### src/rtl/retire_trace_pkg.sv
// ---------------------------------------------------------------------------
// retire_trace_pkg
// Shared types for the retire trace buffer: serializer state encoding, the
// captured retire record, the header sync byte and a header builder.
// No ports (package).
// ---------------------------------------------------------------------------
package retire_trace_pkg;

    localparam logic [7:0] TRACE_SYNC = 8'hA5;
    localparam int         SEQ_W      = 18;

    // Serializer state table
    //   state      | meaning
    //   ST_IDLE    | no record loaded, tvalid low
    //   ST_HDR     | presenting header word
    //   ST_PC      | presenting PC word
    //   ST_INSTR   | presenting instruction word
    //   ST_RDATA   | presenting register write data (last for non-stores)
    //   ST_MADDR   | presenting store address
    //   ST_MDATA   | presenting store data (last for stores)
    typedef enum logic [2:0] {
        ST_IDLE,
        ST_HDR,
        ST_PC,
        ST_INSTR,
        ST_RDATA,
        ST_MADDR,
        ST_MDATA
    } trace_state_t;

    typedef struct packed {
        logic [31:0]      pc;
        logic [31:0]      instr;
        logic [4:0]       reg_addr;
        logic [31:0]      reg_data;
        logic [31:0]      mem_addr;
        logic [31:0]      mem_data;
        logic             mem_wrt;
        logic [SEQ_W-1:0] seq;
    } trace_rec_t;

    // Header layout: sync[31:24] | mem_wrt[23] | reg_addr[22:18] | seq[17:0]
    function automatic logic [31:0] trace_hdr(input trace_rec_t rec);
        return {TRACE_SYNC, rec.mem_wrt, rec.reg_addr, rec.seq};
    endfunction

endpackage

### src/rtl/trace_fifo.sv
// ---------------------------------------------------------------------------
// trace_fifo
// Synchronous FIFO of retire records, DEPTH entries (power of two).
// Ports:
//   i_clk, i_rst       clock, synchronous active-high reset
//   i_push, i_wdata    write strobe and record; ignored when full
//   i_pop              read strobe; ignored when empty
//   o_rdata            head record (valid when !o_empty)
//   o_full, o_empty    occupancy flags
//   o_count            current number of stored records
// ---------------------------------------------------------------------------
module trace_fifo
    import retire_trace_pkg::*;
#(
    parameter int DEPTH = 8
) (
    input  logic                       i_clk,
    input  logic                       i_rst,
    input  logic                       i_push,
    input  trace_rec_t                 i_wdata,
    input  logic                       i_pop,
    output trace_rec_t                 o_rdata,
    output logic                       o_full,
    output logic                       o_empty,
    output logic [$clog2(DEPTH):0]     o_count
);

    localparam int AW = $clog2(DEPTH);
    localparam int CW = AW + 1;

    trace_rec_t     r_mem [DEPTH];
    logic [AW-1:0]  r_wr_ptr;
    logic [AW-1:0]  r_rd_ptr;
    logic [CW-1:0]  r_count;

    logic           w_do_push;
    logic           w_do_pop;

    assign o_full    = (r_count == CW'(DEPTH));
    assign o_empty   = (r_count == '0);
    assign o_count   = r_count;
    assign o_rdata   = r_mem[r_rd_ptr];

    assign w_do_push = i_push && !o_full;
    assign w_do_pop  = i_pop && !o_empty;

    // Storage is not reset; only the pointers define what is valid.
    always_ff @(posedge i_clk) begin
        if (w_do_push) begin
            r_mem[r_wr_ptr] <= i_wdata;
        end
    end

    always_ff @(posedge i_clk) begin
        if (i_rst) begin
            r_wr_ptr <= '0;
            r_rd_ptr <= '0;
            r_count  <= '0;
        end else begin
            if (w_do_push) begin
                r_wr_ptr <= r_wr_ptr + 1'b1;
            end
            if (w_do_pop) begin
                r_rd_ptr <= r_rd_ptr + 1'b1;
            end
            case ({w_do_push, w_do_pop})
                2'b10:   r_count <= r_count + 1'b1;
                2'b01:   r_count <= r_count - 1'b1;
                default: r_count <= r_count;
            endcase
        end
    end

endmodule

### src/rtl/retire_trace_buffer.sv
// ---------------------------------------------------------------------------
// retire_trace_buffer
// Captures retire records from the core into a FIFO and serializes each
// record as a stream of 32-bit trace words (valid/ready handshake).
// Ports:
//   clk_i, rst_i                  clock, synchronous active-high reset
//   enable_i, update_i            capture enable and retire strobe
//   pc_i, instr_i, reg_addr_i,
//   reg_data_i, mem_addr_i,
//   mem_data_i, mem_wrt_i         retire record fields
//   tvalid_o, tready_i,
//   tdata_o, tlast_o              trace word stream
//   retired_cnt_o                 records captured (wraps)
//   drop_cnt_o                    records dropped on full FIFO (saturates)
//   overflow_o                    sticky drop flag
//   clear_i                       clears the three status outputs
// Only XLEN = 32 is supported.
// ---------------------------------------------------------------------------
module retire_trace_buffer
    import retire_trace_pkg::*;
#(
    parameter int XLEN  = 32,
    parameter int DEPTH = 8
) (
    input  logic            clk_i,
    input  logic            rst_i,
    input  logic            enable_i,
    input  logic            update_i,
    input  logic [XLEN-1:0] pc_i,
    input  logic [XLEN-1:0] instr_i,
    input  logic [4:0]      reg_addr_i,
    input  logic [XLEN-1:0] reg_data_i,
    input  logic [XLEN-1:0] mem_addr_i,
    input  logic [XLEN-1:0] mem_data_i,
    input  logic            mem_wrt_i,
    output logic            tvalid_o,
    input  logic            tready_i,
    output logic [31:0]     tdata_o,
    output logic            tlast_o,
    output logic [31:0]     retired_cnt_o,
    output logic [15:0]     drop_cnt_o,
    output logic            overflow_o,
    input  logic            clear_i
);

    localparam int CW = $clog2(DEPTH) + 1;

    trace_state_t   r_state;
    trace_rec_t     r_rec;
    logic           r_tvalid;
    logic [31:0]    r_tdata;
    logic           r_tlast;
    logic [31:0]    r_retired_cnt;
    logic [15:0]    r_drop_cnt;
    logic           r_overflow;

    trace_rec_t     w_new_rec;
    trace_rec_t     w_head;
    logic           w_full;
    logic           w_empty;
    logic [CW-1:0]  w_count;
    logic           w_capture;
    logic           w_push;
    logic           w_drop;
    logic           w_accept;
    logic           w_last_acc;
    logic           w_pop;

    always_comb begin
        w_new_rec          = '0;
        w_new_rec.pc       = pc_i;
        w_new_rec.instr    = instr_i;
        w_new_rec.reg_addr = reg_addr_i;
        w_new_rec.reg_data = reg_data_i;
        w_new_rec.mem_addr = mem_addr_i;
        w_new_rec.mem_data = mem_data_i;
        w_new_rec.mem_wrt  = mem_wrt_i;
        w_new_rec.seq      = r_retired_cnt[SEQ_W-1:0];
    end

    // Space is judged on the occupancy before this edge, so a pop on the
    // same edge never makes room for a push into a full FIFO.
    assign w_capture  = enable_i && update_i;
    assign w_push     = w_capture && !w_full;
    assign w_drop     = w_capture && (w_count == CW'(DEPTH));

    assign w_accept   = r_tvalid && tready_i;
    assign w_last_acc = w_accept && r_tlast;
    assign w_pop      = !w_empty && ((r_state == ST_IDLE) || w_last_acc);

    trace_fifo #(
        .DEPTH (DEPTH)
    ) u_fifo (
        .i_clk   (clk_i),
        .i_rst   (rst_i),
        .i_push  (w_push),
        .i_wdata (w_new_rec),
        .i_pop   (w_pop),
        .o_rdata (w_head),
        .o_full  (w_full),
        .o_empty (w_empty),
        .o_count (w_count)
    );

    // Serializer: outputs are registered and loaded together with the state
    // so the word on tdata_o always belongs to the state being presented.
    always_ff @(posedge clk_i) begin
        if (rst_i) begin
            r_state  <= ST_IDLE;
            r_rec    <= '0;
            r_tvalid <= 1'b0;
            r_tdata  <= '0;
            r_tlast  <= 1'b0;
        end else if (w_pop) begin
            // Either leaving IDLE or chaining straight into the next record
            r_rec    <= w_head;
            r_state  <= ST_HDR;
            r_tvalid <= 1'b1;
            r_tdata  <= trace_hdr(w_head);
            r_tlast  <= 1'b0;
        end else if (w_last_acc) begin
            r_state  <= ST_IDLE;
            r_tvalid <= 1'b0;
            r_tdata  <= '0;
            r_tlast  <= 1'b0;
        end else if (w_accept) begin
            case (r_state)
                ST_HDR: begin
                    r_state <= ST_PC;
                    r_tdata <= r_rec.pc;
                end
                ST_PC: begin
                    r_state <= ST_INSTR;
                    r_tdata <= r_rec.instr;
                end
                ST_INSTR: begin
                    r_state <= ST_RDATA;
                    r_tdata <= r_rec.reg_data;
                    r_tlast <= !r_rec.mem_wrt;
                end
                ST_RDATA: begin
                    // Non-last RDATA implies a store record
                    r_state <= ST_MADDR;
                    r_tdata <= r_rec.mem_addr;
                    r_tlast <= 1'b0;
                end
                ST_MADDR: begin
                    r_state <= ST_MDATA;
                    r_tdata <= r_rec.mem_data;
                    r_tlast <= 1'b1;
                end
                default: begin
                    r_state  <= ST_IDLE;
                    r_tvalid <= 1'b0;
                    r_tdata  <= '0;
                    r_tlast  <= 1'b0;
                end
            endcase
        end else if (r_state == ST_HDR) begin
            // Stalled header: re-derive from the held record (same value)
            r_tdata <= trace_hdr(r_rec);
        end
    end

    // Status counters; clear wins over any increment on the same edge.
    always_ff @(posedge clk_i) begin
        if (rst_i || clear_i) begin
            r_retired_cnt <= '0;
            r_drop_cnt    <= '0;
            r_overflow    <= 1'b0;
        end else begin
            if (w_capture) begin
                r_retired_cnt <= r_retired_cnt + 32'd1;
            end
            if (w_drop) begin
                r_overflow <= 1'b1;
                if (r_drop_cnt != 16'hFFFF) begin
                    r_drop_cnt <= r_drop_cnt + 16'd1;
                end
            end
        end
    end

    assign tvalid_o      = r_tvalid;
    assign tdata_o       = r_tdata;
    assign tlast_o       = r_tlast;
    assign retired_cnt_o = r_retired_cnt;
    assign drop_cnt_o    = r_drop_cnt;
    assign overflow_o    = r_overflow;

endmodule

### config.mk
export PLATFORM = asap7
export DESIGN_NAME = retire_trace_buffer
export DESIGN_NICKNAME = d
export VERILOG_FILES = /design/src/rtl/retire_trace_pkg.sv /design/src/rtl/trace_fifo.sv /design/src/rtl/retire_trace_buffer.sv
export SDC_FILE = /design/constraint.sdc
export NUM_CORES = 2
export LEC_CHECK = 0
export BUFFER_PORTS_ARGS = -buffer_cell BUFx3_ASAP7_75t_R
export CORE_AREA = 1 1 46.2 46.4
export CORNER = TC
export CTS_CLUSTER_SIZE = 16
export DETAILED_ROUTE_END_ITERATION = 10
export DIE_AREA = 0 0 47.2 47.4
export GPL_ROUTABILITY_DRIVEN = 0
export MAX_ROUTING_LAYER = M5
export PLACE_DENSITY = 0.79
export SLEW_MARGIN = 20
export SYNTH_ARGS = -nofsm -noshare
export SYNTH_HDL_FRONTEND = slang
export SYNTH_HIERARCHICAL = 1
export SYNTH_MINIMUM_KEEP_SIZE = 0
export SYNTH_SLANG_ARGS = --single-unit
### constraint.sdc
# times in ps, capacitances in fF
create_clock -name clk_i -period 440 [get_ports clk_i]
set_input_delay 88 -clock clk_i [delete_from_list [all_inputs] [get_ports clk_i]]
set_output_delay 88 -clock clk_i [all_outputs]
set_load 5 [all_outputs]
==> flow_summary_export.csv <==
group,metric,value,unit
outcome,outcome,"complete, no violations",
sta,setup-tns-final,0,ps
power_and_ir_drop,finalPower,16.73,mW
sta,whs,24.97,ps
sta,fin_crit_sh,99.07,%
grt,grt-ovfl-total,0,
final_layout,layout-drive-gt1-share,25.28,%
final_layout,diodes,0,
setup_path,path_common_cell,"OA211x2",
setup_path,r2r_cells,5,
detailed_routing,wl_per_cell,3.124,µm
final_layout,final_nets,9206,
floorplan,core-area,0.002036,mm²
sta,setup_viol,0,
grt,grt_max_degree,169,
sta,max_freq,2294,MHz
sta,min_period,435.9,ps
setup_path,r2r_slack,4,ps
detailed_routing,vias,85890,
power_and_ir_drop,powerDensity,13160,mW/mm²
setup_path,cp-endpoint,"r_rec[142]$_SDFFE_PP0P_",
clock_tree,clkSinkCount,1755,
logic_synthesis,synth_cell_types,48,
power_and_ir_drop,leakagePower,1239,nW
setup_path,critPathArrivalTime,527,ps
logic_synthesis,ys_seq_area_share,41.95,%
power_and_ir_drop,vdd_drop_max,8.897,mV
logic_synthesis,synthArstFlopShare,0,%
sta,timing.slew.headroom,9.786,%
sta,finalHoldViolations,0,
sta,worst_pin_slew,288.7,ps
final_layout,utilization,62.47,%
floorplan,die_w,47.20,µm
logic_synthesis,synth_top_area_cell,"DFFHQNx1",
clock_tree,clk_latency,110,ps
final_layout,fill_cells,9844,
clock_tree,cts_tree,"done",
logic_synthesis,synth_area,0.001220,mm²
detailed_routing,antenna_left,0,
placement,post-place-ws,1.637,ps
clock_tree,cts_max_path_buffers,3,
setup_path,startpoint_type,"flop",
final_layout,area_growth,4.242,%
floorplan,initial_utilization,59.93,%
floorplan,rows,167,
detailed_routing,drc,0,
detailed_routing,vias_per_cell,9.058,
setup_path,max_stage_delay,111,ps
min_path,hold_path.class,"input pin to flop",
logic_synthesis,synthTopCellsByArea,"DFFHQNx1 42%, AOI21x1 13%, AO21x1 11%",
floorplan,dieHeight,47.40,µm
sta,setup_ws,4.078,ps
logic_synthesis,synth_cells,9169,
setup_path,critPathCaptureType,"flop",
floorplan,dieArea,0.002237,mm²
setup_path,path_buf_inv,1,
placement,dp_hpwl,17.88,mm
setup_path,path_class,"flop to flop",
placement,port_buffers,254,
logic_synthesis,ys_ff_latch,1755,
sta,skew,15.80,ps
clock_tree,htreeDepth,3,
detailed_routing,wirelength,29.62,mm
logic_synthesis,synth_warnings,33,
clock_tree,cts_made_buffers,119,
clock_tree,clkTransAtPathRegs,14,ps
setup_path,worst-path-max-fanout,110,
logic_synthesis,syn_nets,9342,
setup_path,regToRegEndpoint,"r_rec[142]$_SDFFE_PP0P_",
detailed_routing,dr.pass1.iters,5,
setup_path,crit_path_top_delay_cell,"DFFHQNx3",
detailed_routing,drtIter0Drc,2233,
setup_path,crit_family,"compound AO/OA/AOI/OAI gates",
grt,grt_pass1_vias,75510,
grt,grt_usage,19.95,%
final_layout,layout_common_cells,"1751 x DFFHQNx1, 1511 x AO21x1, 1313 x AOI21x1",
setup_path,crit_chain,"BUFx10 -> OA211x2 -> OR3x1 -> OA21x2 -> OA211x2",
logic_synthesis,netlist.area_leader.share,41.95,%
grt,grt_pass1_wl,43.76,mm
sta,slew_violations,0,
clock_tree,cts_setup_buffers,0,
run,cap_viol_max_count,0,
sta,rsz0062_at_grt,"no",
setup_path,cp.depth,5,
final_layout,layout_commonest_cell,"DFFHQNx1",
floorplan,ios,255,
logic_synthesis,ys_dominant_reg_cell,"DFFHQNx1",
logic_synthesis,syn_avg_cell_area,0.1331,µm²
clock_tree,cts_root_buf,"BUFx16f",
setup_path,critPathRequiredTime,531,ps
per-stage QoR:
stage | std cells | cell area (µm²)
after floorplan | 9169 | 1220
after global placement | 9157 | 1202
after detailed placement | 9158 | 1203
after CTS | 9478 | 1270
after global routing | 9482 | 1272
final | 9482 | 1272
cells in the mapped netlist (2+ instances only):
cell type / instances
NOR3x1: 5
NOR2x1: 13
NAND2x1: 757
AND2x4: 2
AO221x1: 11
OA222x2: 18
BUFx6f: 60
OA21x2: 208
AND3x1: 213
OR3x1: 215
BUFx2: 642
BUFx4: 7
OA22x2: 12
OAI21x1: 196
OR4x1: 75
XNOR2x1: 6
NAND2x2: 2
OR2x2: 211
AO21x2: 190
BUFx5: 10
INVx2: 3
AO21x1: 1512
DFFHQNx1: 1755
BUFx12f: 49
AOI221x1: 27
AOI21x1: 1313
AND4x1: 9
XNOR2x2: 16
OR5x1: 7
BUFx4f: 62
BUFx3: 71
OR4x2: 2
AND2x2: 41
OA211x2: 775
INVx1: 656
AOI211x1: 6
sequential cells by signal, summed over array words and instances, names as in the netlist, named ones only:
name and count:
drop_cnt_o 16, r_state 3, tvalid_o 1, overflow_o 1
u_fifo/o_count 4, tlast_o 1, u_fifo/r_wr_ptr 3, r_rec 184
u_fifo/r_mem 1472, u_fifo/r_rd_ptr 3, retired_cnt_o 32, tdata_o 32
routing by layer:
| layer | global-route usage (%) | wire [µm] | vias up |
|---|---|---|---|
| M7 | - | 0 | - |
| M5 | 2.688 | 753 | 0 |
| M1 | - | - | 31530 |
| M4 | 4.412 | 4263 | 554 |
| M2 | 36.37 | 10080 | 47380 |
| M3 | 31.27 | 14530 | 6434 |
| M6 | - | 0 | 0 |
cell type report:
type	count	area (µm²)	area share [%]
Timing Repair Buffer	644	67.83	5.334
Multi-Input combinational cell	5853	595.5	46.83
Tap cell	418	12.19	0.9585
Inverter	660	29.16	2.293
Clock inverter	3	0.6707	0.05274
Sequential cell	1755	511.9	40.25
Clock buffer	149	54.46	4.282
timing repair:
action	CTS	global route
hold endpoints to repair	1150	0
endpoints found under the setup margin	0	11
hold buffers	168	0
gates resized for setup	0	1
cells by family (layout without fill, tap and decap cells):
family | count (synthesis) | count (layout) | synth area share (%)
buffers and inverters | 1561 | 1456 | 9.236
adders and majority gates | 1 | 1 | 0.01673
AOI/OAI and AO/OA | 4272 | 4272 | 37.12
DFF | 1755 | 1755 | 41.95
xor gates and xnor gates | 23 | 23 | 0.3095
and+or+nand+nor | 1557 | 1557 | 11.36
power by group:
group	switching (mW)	total [mW]	internal, mW	leakage [nW]
Sequential	0.605	6.60	5.99	387
Clock	1.69	4.46	2.77	88.4
Combinational	2.85	5.67	2.82	764
how the worst min path moves through the flow:
stage                                            from                              to  slack (ps)  cells after the start
after floorplan           drop_cnt_o[15]$_SDFFE_PP0P_     drop_cnt_o[15]$_SDFFE_PP0P_          54                      1
after global placement    drop_cnt_o[15]$_SDFFE_PP0P_     drop_cnt_o[15]$_SDFFE_PP0P_          56                      1
after detailed placement  drop_cnt_o[15]$_SDFFE_PP0P_     drop_cnt_o[15]$_SDFFE_PP0P_          59                      1
after CTS                                    pc_i[23]  u_fifo/r_mem[4][175]$_DFFE_PP_           4                      3
after global routing                         pc_i[30]  u_fifo/r_mem[1][182]$_DFFE_PP_          15                      3
final                                        pc_i[30]  u_fifo/r_mem[1][182]$_DFFE_PP_          25                      3
worst reg2reg max path, stage by stage, from the launching register on:
cell and delay, ps:
DFFHQNx3 111, BUFx10 59, OA211x2 159, OR3x1 33, OA21x2 25, OA211x2 35
No activity file was read; power rests on OpenSTA's default activity.
